--- config.mk ---
export PLATFORM = asap7
export DESIGN_NAME = text_scroller_flat
export DESIGN_NICKNAME = d
export VERILOG_FILES = /design/src/rtl/text_pkg.sv /design/src/rtl/text_scroller_if.sv /design/src/rtl/scroll_tick_gen.sv /design/src/rtl/text_scroller.sv /design/src/flat_wrapper.sv
export SDC_FILE = /design/constraint.sdc
export NUM_CORES = 1
export LEC_CHECK = 0
export ABC_AREA = 0
export BUFFER_PORTS_ARGS = -buffer_cell BUFx2_ASAP7_75t_R
export CAP_MARGIN = 20
export CORE_MARGIN = 1
export CORE_UTILIZATION = 30
export CORNER = BC
export CTS_BUF_LIST = BUFx4_ASAP7_75t_R
export DETAILED_ROUTE_END_ITERATION = 8
export PLACE_DENSITY = 0.47
export SLEW_MARGIN = 15
export SYNTH_ARGS = -nofsm -noshare
export SYNTH_HDL_FRONTEND = slang
export SYNTH_SLANG_ARGS = --single-unit
export TNS_END_PERCENT = 10
--- constraint.sdc ---
# times in ps, capacitances in fF
create_clock -name clk -period 610 [get_ports clk]
set_clock_uncertainty 10 [all_clocks]
set_input_delay 61 -clock clk [delete_from_list [all_inputs] [get_ports clk]]
set_output_delay 61 -clock clk [all_outputs]
set_load 0.5 [all_outputs]
--- src/rtl/text_pkg.sv ---
// Shared constants, FSM state type and character sanitising for the text scroller.
// Imported by the interface, the prescaler and the scroller top.
package text_pkg;

    localparam int CHAR_W     = 7;
    localparam int NUM_DIGITS = 6;

    localparam logic [CHAR_W-1:0] ASCII_SPACE = 7'h20;
    localparam logic [CHAR_W-1:0] ASCII_DEL   = 7'h7F;

    typedef enum logic [1:0] {
        ST_EMPTY,
        ST_STATIC,
        ST_SCROLL
    } state_t;

    // Control codes and DEL have no glyph on the 7-seg converter.
    function automatic logic [CHAR_W-1:0] sanitize(input logic [CHAR_W-1:0] c);
        return ((c < ASCII_SPACE) || (c == ASCII_DEL)) ? ASCII_SPACE : c;
    endfunction

endpackage

--- src/rtl/text_scroller_if.sv ---
// Character append / display bus between a text source and the scroller.
// master = text source and display consumer, slave = text_scroller.
interface text_scroller_if #(
    parameter int DEPTH = 32
);
    import text_pkg::*;

    logic [CHAR_W-1:0]            char_in;
    logic                         char_valid;
    logic                         char_ready;
    logic                         msg_clear;
    logic                         scroll_en;
    logic [NUM_DIGITS*CHAR_W-1:0] digits;
    logic [$clog2(DEPTH):0]       msg_len;

    modport master (
        output char_in, char_valid, msg_clear, scroll_en,
        input  char_ready, digits, msg_len
    );

    modport slave (
        input  char_in, char_valid, msg_clear, scroll_en,
        output char_ready, digits, msg_len
    );

endinterface

--- src/rtl/scroll_tick_gen.sv ---
// Scroll prescaler: counts 0..TICK_DIV-1 while enabled, holds while disabled, zeroes on clear.
// Latency: tick is combinational, high during the cycle the count sits at terminal value.
// Backpressure: none; enable low simply freezes the count.
module scroll_tick_gen #(
    parameter int TICK_DIV = 12500000
) (
    input  logic clk,
    input  logic reset,
    input  logic enable,
    input  logic clear,
    output logic tick
);

    localparam int              CW   = $clog2(TICK_DIV);
    localparam logic [CW-1:0]   LAST = CW'(TICK_DIV - 1);

    logic [CW-1:0] cnt;

    assign tick = enable && !clear && (cnt == LAST);

    always_ff @(posedge clk or posedge reset) begin
        if (reset) begin
            cnt <= '0;
        end else if (clear) begin
            cnt <= '0;
        end else if (enable) begin
            cnt <= (cnt == LAST) ? '0 : cnt + CW'(1);
        end
    end

endmodule

--- src/rtl/text_scroller.sv ---
// Six-digit ASCII text scroller: appends chars to a buffer, shows it static (<6) or rotating (>=6).
// Latency: digits registered, one cycle after buffer/length/start change. Optional: TEXT_SCROLLER_WRAP_PULSE_EN.
// Backpressure: char_ready low when buffer full, during msg_clear and during reset.
module text_scroller
    import text_pkg::*;
#(
    parameter int DEPTH    = 32,
    parameter int TICK_DIV = 12500000
) (
    input logic            clk,
    input logic            reset,
    text_scroller_if.slave bus
`ifdef TEXT_SCROLLER_WRAP_PULSE_EN
    ,
    output logic           wrap_pulse
`endif
);

    localparam int                DW       = NUM_DIGITS * CHAR_W;
    localparam int                AW       = $clog2(DEPTH);
    localparam logic [AW:0]       LEN_FULL = (AW+1)'(DEPTH);
    localparam logic [AW:0]       LEN_LAST_STATIC = (AW+1)'(NUM_DIGITS - 1);
    localparam logic [DW-1:0]     ALL_SPACE = {NUM_DIGITS{ASCII_SPACE}};

    state_t              state_q, state_d;
    logic [AW:0]         len_q, len_d;
    logic [AW-1:0]       start_q, start_d;
    logic [DW-1:0]       digits_q, digits_d;
    logic [CHAR_W-1:0]   buffer [DEPTH];

    logic                accept;
    logic                step;
    logic                start_wraps;
    logic [AW:0]         idx;

    assign bus.char_ready = !reset && (len_q != LEN_FULL) && !bus.msg_clear;
    assign accept         = bus.char_valid && bus.char_ready;
    // Wrap is judged against the length before any same-cycle append.
    assign start_wraps    = (({1'b0, start_q} + (AW+1)'(1)) == len_q);

    scroll_tick_gen #(
        .TICK_DIV (TICK_DIV)
    ) u_tick (
        .clk    (clk),
        .reset  (reset),
        .enable ((state_q == ST_SCROLL) && bus.scroll_en),
        .clear  (bus.msg_clear || (state_q != ST_SCROLL)),
        .tick   (step)
    );

    always_comb begin
        state_d = state_q;
        len_d   = len_q;
        start_d = start_q;
        if (bus.msg_clear) begin
            state_d = ST_EMPTY;
            len_d   = '0;
            start_d = '0;
        end else begin
            if (accept) begin
                len_d = len_q + (AW+1)'(1);
            end
            if (step) begin
                start_d = start_wraps ? '0 : start_q + AW'(1);
            end
            case (state_q)
                ST_EMPTY:  if (accept) state_d = ST_STATIC;
                ST_STATIC: if (accept && (len_q == LEN_LAST_STATIC)) state_d = ST_SCROLL;
                ST_SCROLL: state_d = ST_SCROLL;
                default:   state_d = ST_EMPTY;
            endcase
        end
    end

    // Six parallel buffer reads; display 5 is the leftmost character.
    always_comb begin
        digits_d = ALL_SPACE;
        idx      = '0;
        for (int k = 0; k < NUM_DIGITS; k++) begin
            case (state_q)
                ST_STATIC: begin
                    if ((AW+1)'(k) < len_q) begin
                        digits_d[(NUM_DIGITS-1-k)*CHAR_W +: CHAR_W] = buffer[AW'(k)];
                    end
                end
                ST_SCROLL: begin
                    idx = {1'b0, start_q} + (AW+1)'(k);
                    if (idx >= len_q) begin
                        idx = idx - len_q;
                    end
                    digits_d[(NUM_DIGITS-1-k)*CHAR_W +: CHAR_W] = buffer[idx[AW-1:0]];
                end
                default: ;
            endcase
        end
    end

    always_ff @(posedge clk or posedge reset) begin
        if (reset) begin
            state_q  <= ST_EMPTY;
            len_q    <= '0;
            start_q  <= '0;
            digits_q <= ALL_SPACE;
        end else begin
            state_q  <= state_d;
            len_q    <= len_d;
            start_q  <= start_d;
            digits_q <= digits_d;
        end
    end

    always_ff @(posedge clk) begin
        if (accept) begin
            buffer[len_q[AW-1:0]] <= sanitize(bus.char_in);
        end
    end

    assign bus.digits  = digits_q;
    assign bus.msg_len = len_q;

`ifdef TEXT_SCROLLER_WRAP_PULSE_EN
    // Delayed one extra cycle so the pulse lines up with the registered digits.
    logic wrap_q;

    always_ff @(posedge clk or posedge reset) begin
        if (reset) begin
            wrap_q     <= 1'b0;
            wrap_pulse <= 1'b0;
        end else begin
            wrap_q     <= step && !bus.msg_clear && start_wraps;
            wrap_pulse <= wrap_q;
        end
    end
`endif

endmodule

--- src/flat_wrapper.sv ---
// flat-port wrapper written by rule: the top's interface ports become plain ports
module text_scroller_flat import text_pkg::*;
#(
    parameter int DEPTH    = 32,
    parameter int TICK_DIV = 12500000
)
  (clk, reset, bus_char_in, bus_char_valid, bus_msg_clear, bus_scroll_en, bus_char_ready, bus_digits, bus_msg_len);
  text_scroller_if #(.DEPTH(DEPTH)) bus_i ();
  input logic clk;
  input logic reset;
  input wire logic [$bits(bus_i.char_in)-1:0] bus_char_in;
  input wire logic [$bits(bus_i.char_valid)-1:0] bus_char_valid;
  input wire logic [$bits(bus_i.msg_clear)-1:0] bus_msg_clear;
  input wire logic [$bits(bus_i.scroll_en)-1:0] bus_scroll_en;
  output wire logic [$bits(bus_i.char_ready)-1:0] bus_char_ready;
  output wire logic [$bits(bus_i.digits)-1:0] bus_digits;
  output wire logic [$bits(bus_i.msg_len)-1:0] bus_msg_len;
  assign bus_i.char_in = bus_char_in;
  assign bus_i.char_valid = bus_char_valid;
  assign bus_i.msg_clear = bus_msg_clear;
  assign bus_i.scroll_en = bus_scroll_en;
  assign bus_char_ready = bus_i.char_ready;
  assign bus_digits = bus_i.digits;
  assign bus_msg_len = bus_i.msg_len;
  text_scroller #(.DEPTH(DEPTH), .TICK_DIV(TICK_DIV)) u_core (.clk(clk), .reset(reset), .bus(bus_i));
endmodule
### Yosys cells after proc, flatten, opt, wreduce, memory -nomap -nowiden

Memories as Yosys holds them, arrays and structs flattened.
Index checks and enable logic that the tools add are counted.
Widths: inputs -> output; s select.

| cells by class | value |
|---|---|
| reduce and logical (&&, ||, !) cells | 17 |
| equality and inequality tests | 10 |
| mux-type cells | 39 |
| order comparisons | 13 |
| add/sub/neg operators | 14 |

Operators by type and width:

| operator | count |
|---|---|
| $pmux 7 s2 | 6 |
| $mux 5 | 15 |
| $mux 24 | 3 |
| $mux 7 | 7 |
| $ge 6x6->1 | 5 |
| $sub 5x5->5 | 6 |
| $add 24x1->24 const B | 1 |
| $eq 24x24->1 const B | 1 |
| $add 5x2->6 const B | 2 |
| $add 5x3->6 const B | 2 |
| $lt 1x6->1 const A | 2 |
| $lt 2x6->1 const A | 2 |
| $lt 3x6->1 const A | 2 |
| $mux 6 | 2 |
| $eq 7x7->1 const B | 1 |
| $logic_and 1x1->1 | 7 |
| $lt 7x6->1 const B | 1 |
| $add 5x1->6 const B | 1 |
| $add 6x1->6 const B | 1 |
| $eq 6x3->1 const B | 1 |
| $eq 6x6->1 | 1 |
| $ge 5x6->1 | 1 |
| $mux 2 | 3 |
| $ne 3x2->1 const B | 2 |
| other kinds (12) | 18 |

| word-level totals | value |
|---|---|
| logic and storage cells | 99 |
| bits of input ports | 12 |
| RAM bits | 224 |
| register bits after elaboration | 79 |
| output and inout bits | 49 |
| memories kept | 1 |

Memories:

| name | depth | width | read ports | clocked after memory_dff | write ports | RTL line | text |
|---|---|---|---|---|---|---|---|
| u_core.buffer | 32 | 7 | 12 | 0 | 1 | text_scroller.sv:29 | `logic [CHAR_W-1:0] buffer [DEPTH];` |

### Longest topological paths before layout

Gate-level depths: netlist of run 1.

| depth | value |
|---|---|
| depth in word-level cells | 8 |
| depth in mapped cells | 19 |
| mapped depth without buffers | 15 |

### By module

A second synthesis of run 1 with hierarchy kept.

| second synthesis, totals | value |
|---|---|
| cell total of the unflattened synthesis | 3785 |
| area total of the unflattened synthesis | 424.803 µm² |

By module, submodules not included:

| module | area an instance (µm²) | instances | sequential area each (µm²) | cells an instance |
|---|---|---|---|---|
| text_scroller | 401.577 | 1 | 86.168 | 3623 |
| scroll_tick_gen | 23.226 | 1 | 9.098 | 162 |

### Least setup slack after synthesis of run 1

No wires, ideal clock.

| timing | value |
|---|---|
| kind | register -> register |
| start point | register u_core.start_q[1] |
| end point | register u_core.digits_q[3], in the netlist u_core.bus.digits[3] |
| buffers on the path | 4 |
| required time | 585.1 ps |
| stages on the path, launching flop included | 19 |
| setup time | 14.9 ps |
| arrival time | 460.0 ps |
| setup slack | 125.1 ps |
| cells stage by stage | DFFASRHQNx1 > BUFx3 > BUFx2 > XNOR2x2 > INVx1 > FAx1 > INVx1 > OA31x2 > OR4x1 > AO221x1 > OA211x2 > BUFx3 > INVx3 > NAND2x1 > BUFx2 > OA22x2 > OA211x2 > OA222x2 > NAND2x1 |

| between the ends | value |
|---|---|
| cells in the longest elaborated chain, start to end | 6 |
| elaborated cells on any way between the ends | 7 |

RTL lines:

| what | RTL line | text |
|---|---|---|
| start, declared | text_scroller.sv:27 | `logic [AW-1:0] start_q, start_d;` |
| start signal, assigned | text_scroller.sv:107 | `start_q <= start_d;` |
| $add 5x3->6 (*) | text_scroller.sv:87 | `idx = {1'b0, start_q} + (AW+1)'(k);` |
| $sub 5x5->5 or $ge 6x6->1 (tied branches) | text_scroller.sv:89, text_scroller.sv:88 |  |
| $mux 5 (*) | text_scroller.sv:88 | `if (idx >= len_q) begin` |
| $mux 5 (*) | text_scroller.sv:80 | `case (state_q)` |
| $mem_v2 32x7 (*) | n/a |  |
| $pmux 7 s2 (*) | text_scroller.sv:80 |  |
| via u_core.digits_d[3] | text_scroller.sv:28 | `logic [DW-1:0] digits_q, digits_d;` |
| end signal, assigned | text_scroller.sv:108 | `digits_q <= digits_d;` |
| end, declared | text_scroller.sv:28 |  |

The timed path passes the listed nets; every way through them passes the cells marked *. The select of a mux whose other input is x is not followed.
A chain may end at the register's enable or synchronous reset.

### Worst setup path in the final report of run 1

| timing | value |
|---|---|
| start point | register u_core.start_q[0] |
| end point | register u_core.digits_q[2], in the netlist u_core.bus.digits[2] |

The elaborated chain is that of the path after synthesis.

==> impl_metrics.yaml, run 1 <==
pwr:
  vdd_ir_drop_max_uv: 1760
  p_clk_share_pct: 27.6
  p_seq_share_pct: 30.6
  p_int_mw: 1.47
  power_density_nw_per_um2: 5530
  p_comb_share_pct: 41.8
  p_leak_nw: 304
  total_power_mw: 2.39
  switching_share_pct: 38.2
  p_switching_mw: 0.911
place:
  portBuffers: 60
  place_inst: 3988
  dp.final_hpwl_um: 12300
  place.gp.congestion: 0.641
  dp_slack_ps: 52.7
  dpl_cell_area_um2: 421
floorplan:
  row_count: 138
  dieArea_um2: 1570
  start_util_pct: 30.3
  dieWidth_um: 39.6
  core_area_um2: 1400
  pin_count: 61
  die_y_um: 39.6
sta:
  rsz0062_at_grt: "no"
  worstMarginPinSlew_ps: 276
  setup_viol: 0
  layout_min_cycle_time_ps: 577
  finalCritPeriodShare_pct: 94.6
  final.setup.worst_slack_ps: 32.9
  fmax_mhz: 1730
  setup-tns-final_ps: 0
  slew_viol_final: 0
  hold_slack_ps: 10.2
  finalHoldViolations: 0
  slew_headroom_pct: 13.9
final_layout:
  fin_cells: 4097
  design_area_um2: 431
  area_growth_pct: 1.74
  diodes: 0
  drive_above_1_share_pct: 36.9
  postLayoutCoreUtil_pct: 30.8
  n_fill_cell: 6917
  nets: 3731
cts:
  clockRootBuffer: "BUFx4"
  cts_tree: "done"
  clockBufferDepth: 3
  cts_buffers: 58
  postCtsSetupBuffers: 0
  cts_max_level: 2
  cts_num_sinks: 303
  insertion_delay_ps: 87
  cts.clk_slew.worst_paths_ps: 14
critical_path:
  worstSetupEndpointType: "flip-flop"
  start_kind: "flip-flop"
  r2r_cells: 15
  path_class: "reg -> reg"
  crit_fanout: 84
  required_ps: 671
  r2r_setup_slack_ps: 33
  reg2reg_from: "u_core.start_q[0]"
  r2r_end: "u_core.bus.digits[2]"
  cp_data_arrival_time_ps: 638
synthesis:
  synth_flop_cell: "DFFHQNx1"
  ys_types: 47
  synth_area_um2: 424
  synthTopCellsByArea: "DFFHQNx1 (15%), OA211x2 (13%), NAND2x1 (10%), AO21x1 (9.9%), DFFASRHQNx1 (7.1%)"
  synth_area_leader_cell: "DFFHQNx1"
  yosysSeqAreaShare_pct: 22.5
  yosysMostFrequentCell: "NAND2x1"
  synth-seq-cells: 303
  yosysWarnings: 1
  synth_top_cell_area_share_pct: 15.4
  synth_cells: 3810
  synth_common_cells: "NAND2x1 (507), AO21x1 (479), OA211x2 (462), BUFx2 (355), AND2x2 (305)"
  avgSynthCellArea_um2: 0.111
  async_reset_ff_share_pct: 26.1
global_routing:
  grt_start_max_net_pins: 85
  grt_pass1_wl_um: 23700
  first_global_vias: 31100
  grt_use_total_pct: 13.0
  grt.overflow.total: 0
detailed_routing:
  via_per_inst: 9.50
  antenna_left: 0
  wirelength_um: 17900
  wl_per_cell_um: 4.36
  firstDrtPassIters: 4
  remaining_drc_errors: 0
  vias: 38900
  drt_iter0_drc: 1174
hold_path:
  hold_depth: 4
  min_path_type: "in -> reg"
  min_from: "bus_msg_clear"
  hold_end: "u_core.state_q[1]"
run_status:
  status: "completed"
run:
  maxCapViolations: 0
==> placed cells by master (no fill, tap or decap), types with 84 or more instances in the layout <==
| cell type | instances |
|---|---|
| NAND2x1 | 506 |
| AO21x1 | 479 |
| OA211x2 | 462 |
| AND2x2 | 305 |
| INVx1 | 267 |
| DFFHQNx1 | 224 |
| OA21x2 | 182 |
| OR3x1 | 175 |
| NOR2x1 | 169 |
| AND3x1 | 114 |
| BUFx4 | 84 |
==> layer usage <==
layer / vias to the layer above / wire (µm) / track usage (%)
M2: 22200 / 6590 / 29.4
M1: 13100 / - / -
M5: 8 / 519 / 2.57
M7: - / 7 / 0.0494
M4: 357 / 2290 / 5.29
M6: 2 / 10 / 0
M3: 3213 / 8450 / 26.2
==> power groups by stage <==
stage | registers [mW] | logic (mW) | clock network (mW)
finish | 0.730 | 0.997 | 0.659
global route | 0.731 | 1.01 | 0.696
CTS | 0.729 | 0.965 | 0.665
detailed placement | 0.751 | 0.962 | 0
global placement | 0.752 | 0.964 | 0
floorplan | 0.733 | 0.826 | 0
==> layout make-up <==
cell class              instances  area [µm²]  area share (%)
multi-input cells            2849         288            66.7
flip-flops and latches        303        95.3            22.1
repair buffers                149        13.2            3.07
inverters                     268        11.8            2.73
well taps                     346        10.1            2.34
clock buffers                  84        8.57            1.99
tie cells                      79        3.46           0.801
clock inverters                19        1.11           0.257
==> flip-flops by register name, indices dropped and copies added, names as in the netlist <==
name and cells:
u_core.buffer 224, u_core.bus.digits 42, u_core.bus.msg_len 6, u_core.start_q 5
u_core.state_q 2, u_core.u_tick.cnt 24
==> logic make-up (layout without fill, tap and decap cells) <==
logic type / Yosys count / count (layout) / synth area share [%]
compound gates: 1361 / 1361 / 35.2
xor+xnor: 57 / 57 / 2.16
fa+ha+maj: 17 / 17 / 0.715
buf+inv: 657 / 520 / 9.65
flops: 303 / 303 / 22.5
other cells: 1 / 79 / 0.0103
simple gates: 1414 / 1414 / 29.8
==> how the worst max path moves through the flow <==
stage                       from                    to  depth (start not counted)
2_1_floorplan  u_core.start_q[1]  u_core.bus.digits[3]                         18
3_3_place_gp   u_core.start_q[0]  u_core.bus.digits[5]                         15
3_5_place_dp   u_core.start_q[0]  u_core.bus.digits[5]                         15
4_1_cts        u_core.start_q[0]  u_core.bus.digits[5]                         15
5_1_grt        u_core.start_q[0]  u_core.bus.digits[5]                         15
6_report       u_core.start_q[0]  u_core.bus.digits[2]                         15
==> worst max-delay path, cell delays in order (launching register included) <==
cell,delay [ps]
DFFASRHQNx1,49
BUFx3,35
XNOR2x2,38
INVx1,25
FAx1,39
INVx1,19
OA31x2,25
OR4x1,26
AO31x2,25
XNOR2x2,28
BUFx6f,20
AO21x1,42
OA22x2,19
OA211x2,33
OA222x2,30
NAND2x1,9
==> repair_timing <==
| item | CTS | global route |
|---|---|---|
| resized for setup | 0 | 0 |
| endpoints found under the hold margin | 25 | 0 |
| hold buffers | 6 | 0 |
Power figures use the tool's default switching activity.
==> run 2, diff against run 1 <==
- SKIP_CTS_REPAIR_TIMING: not set -> 1
- clock period: 610 -> 602 ps (I/O delays scaled with it)
==> impl_metrics.yaml, run 2 (same netlist as run 1, synthesis figures left out) <==
run_status:
  status: "completed"
global_routing:
  grt_start_max_net_pins: 83
  grt.overflow.total: 0
  first_global_vias: 31200
  grt_pass1_wl_um: 23800
  grt_use_total_pct: 13.1
sta:
  hold_slack_ps: 7.34
  setup_viol: 0
  fmax_mhz: 1760
  layout_min_cycle_time_ps: 567
  final.setup.worst_slack_ps: 34.7
  finalHoldViolations: 0
  worstMarginPinSlew_ps: 215
  finalCritPeriodShare_pct: 94.2
  setup-tns-final_ps: 0
  slew_viol_final: 0
  slew_headroom_pct: 32.9
  rsz0062_at_grt: "no"
critical_path:
  r2r_cells: 14
  crit_fanout: 47
  worstSetupEndpointType: "flip-flop"
  cp_data_arrival_time_ps: 635
  path_class: "reg -> reg"
  start_kind: "flip-flop"
  r2r_setup_slack_ps: 35
  required_ps: 670
detailed_routing:
  via_per_inst: 9.50
  drt_iter0_drc: 1193
  remaining_drc_errors: 0
  wl_per_cell_um: 4.37
  antenna_left: 0
  firstDrtPassIters: 6
  vias: 39000
  wirelength_um: 18000
place:
  dp_slack_ps: 58.4
  dpl_cell_area_um2: 422
  place.gp.congestion: 0.635
  portBuffers: 60
  dp.final_hpwl_um: 12600
  place_inst: 3994
final_layout:
  diodes: 0
  area_growth_pct: 2.03
  fin_cells: 4109
  drive_above_1_share_pct: 37.1
  nets: 3739
  n_fill_cell: 6937
  design_area_um2: 433
  layout_common_cells: "NAND2x1 (506), AO21x1 (479), OA211x2 (462)"
  final_common_cell: "NAND2x1"
  largest_reg_flops: 224
floorplan:
  start_util_pct: 30.3
  core_area_um2: 1400
  dieArea_um2: 1570
  die_y_um: 39.6
  pin_count: 61
  dieWidth_um: 39.6
  row_count: 138
hold_path:
  min_path_type: "in -> reg"
  hold_depth: 4
cts:
  insertion_delay_ps: 86
  clockRootBuffer: "BUFx4"
  cts_buffers: 58
  cts_max_level: 2
  cts_tree: "done"
  cts_num_sinks: 303
  cts.clk_slew.worst_paths_ps: 14
  clockBufferDepth: 3
pwr:
  power_density_nw_per_um2: 5600
  vdd_ir_drop_max_uv: 2070
  p_leak_nw: 305
run:
  maxCapViolations: 0
run 2: area by class of cell:
type / instances / area (µm²) / share of cell area [%]
clock buffers: 83 / 8.47 / 1.96
multi-input cells: 2849 / 288 / 66.5
flip-flops and latches: 303 / 95.3 / 22.0
tie cells: 79 / 3.46 / 0.799
clock inverters: 24 / 1.72 / 0.398
inverters: 268 / 11.8 / 2.73
repair buffers: 157 / 14.0 / 3.23
well taps: 346 / 10.1 / 2.33
run 2: metrics by stage:
stage,power (mW),util (%)
3_3_place_gp,1.73,30.2
5_1_grt,2.47,30.9
4_1_cts,2.40,30.9
3_5_place_dp,1.73,30.2
2_1_floorplan,1.58,-
6_report,2.42,30.9
run 2: path summary, 6_finish.rpt:
path | start | to
max in group asynchronous | reset | u_core.bus.digits[26]
min in group asynchronous | reset | u_core.bus.digits[0]
min | bus_msg_clear | u_core.start_q[4]
max reg2reg | u_core.start_q[1] | u_core.bus.digits[8]
max | u_core.start_q[1] | u_core.bus.digits[8]
min reg2reg | u_core.state_q[1] | u_core.state_q[0]
run 2: layer usage:
layer | part of all wire, % | vias to the layer above | track usage [%] | wire length [µm]
M1 | - | 13200 | - | -
M2 | 36 | 22100 | 29.7 | 6490
M3 | 47 | 3390 | 26.1 | 8420
M4 | 13 | 391 | 4.93 | 2380
M5 | 3.7 | 8 | 3.25 | 657
M6 | 0.13 | 0 | 0.137 | 23
M7 | 0 | - | 0 | 0
run 2: critical path, cell delays in order (launching register included):
cell and delay, ps:
DFFASRHQNx1 66, BUFx6f 29, FAx1 50, INVx1 22
AO21x1 19, AO222x2 36, OAI21x1 28, AO21x1 45
AND2x4 37, BUFx6f 36, NAND2x1 9, OA211x2 28
OR5x1 34, OA211x2 28, OR4x1 23
run 2: where the power goes:
part | switching, mW | leakage [nW] | internal, mW
Sequential | 0.0417 | 38.4 | 0.698
Combinational | 0.548 | 260 | 0.454
Clock | 0.340 | 7.22 | 0.339
Total | 0.929 | 305 | 1.49
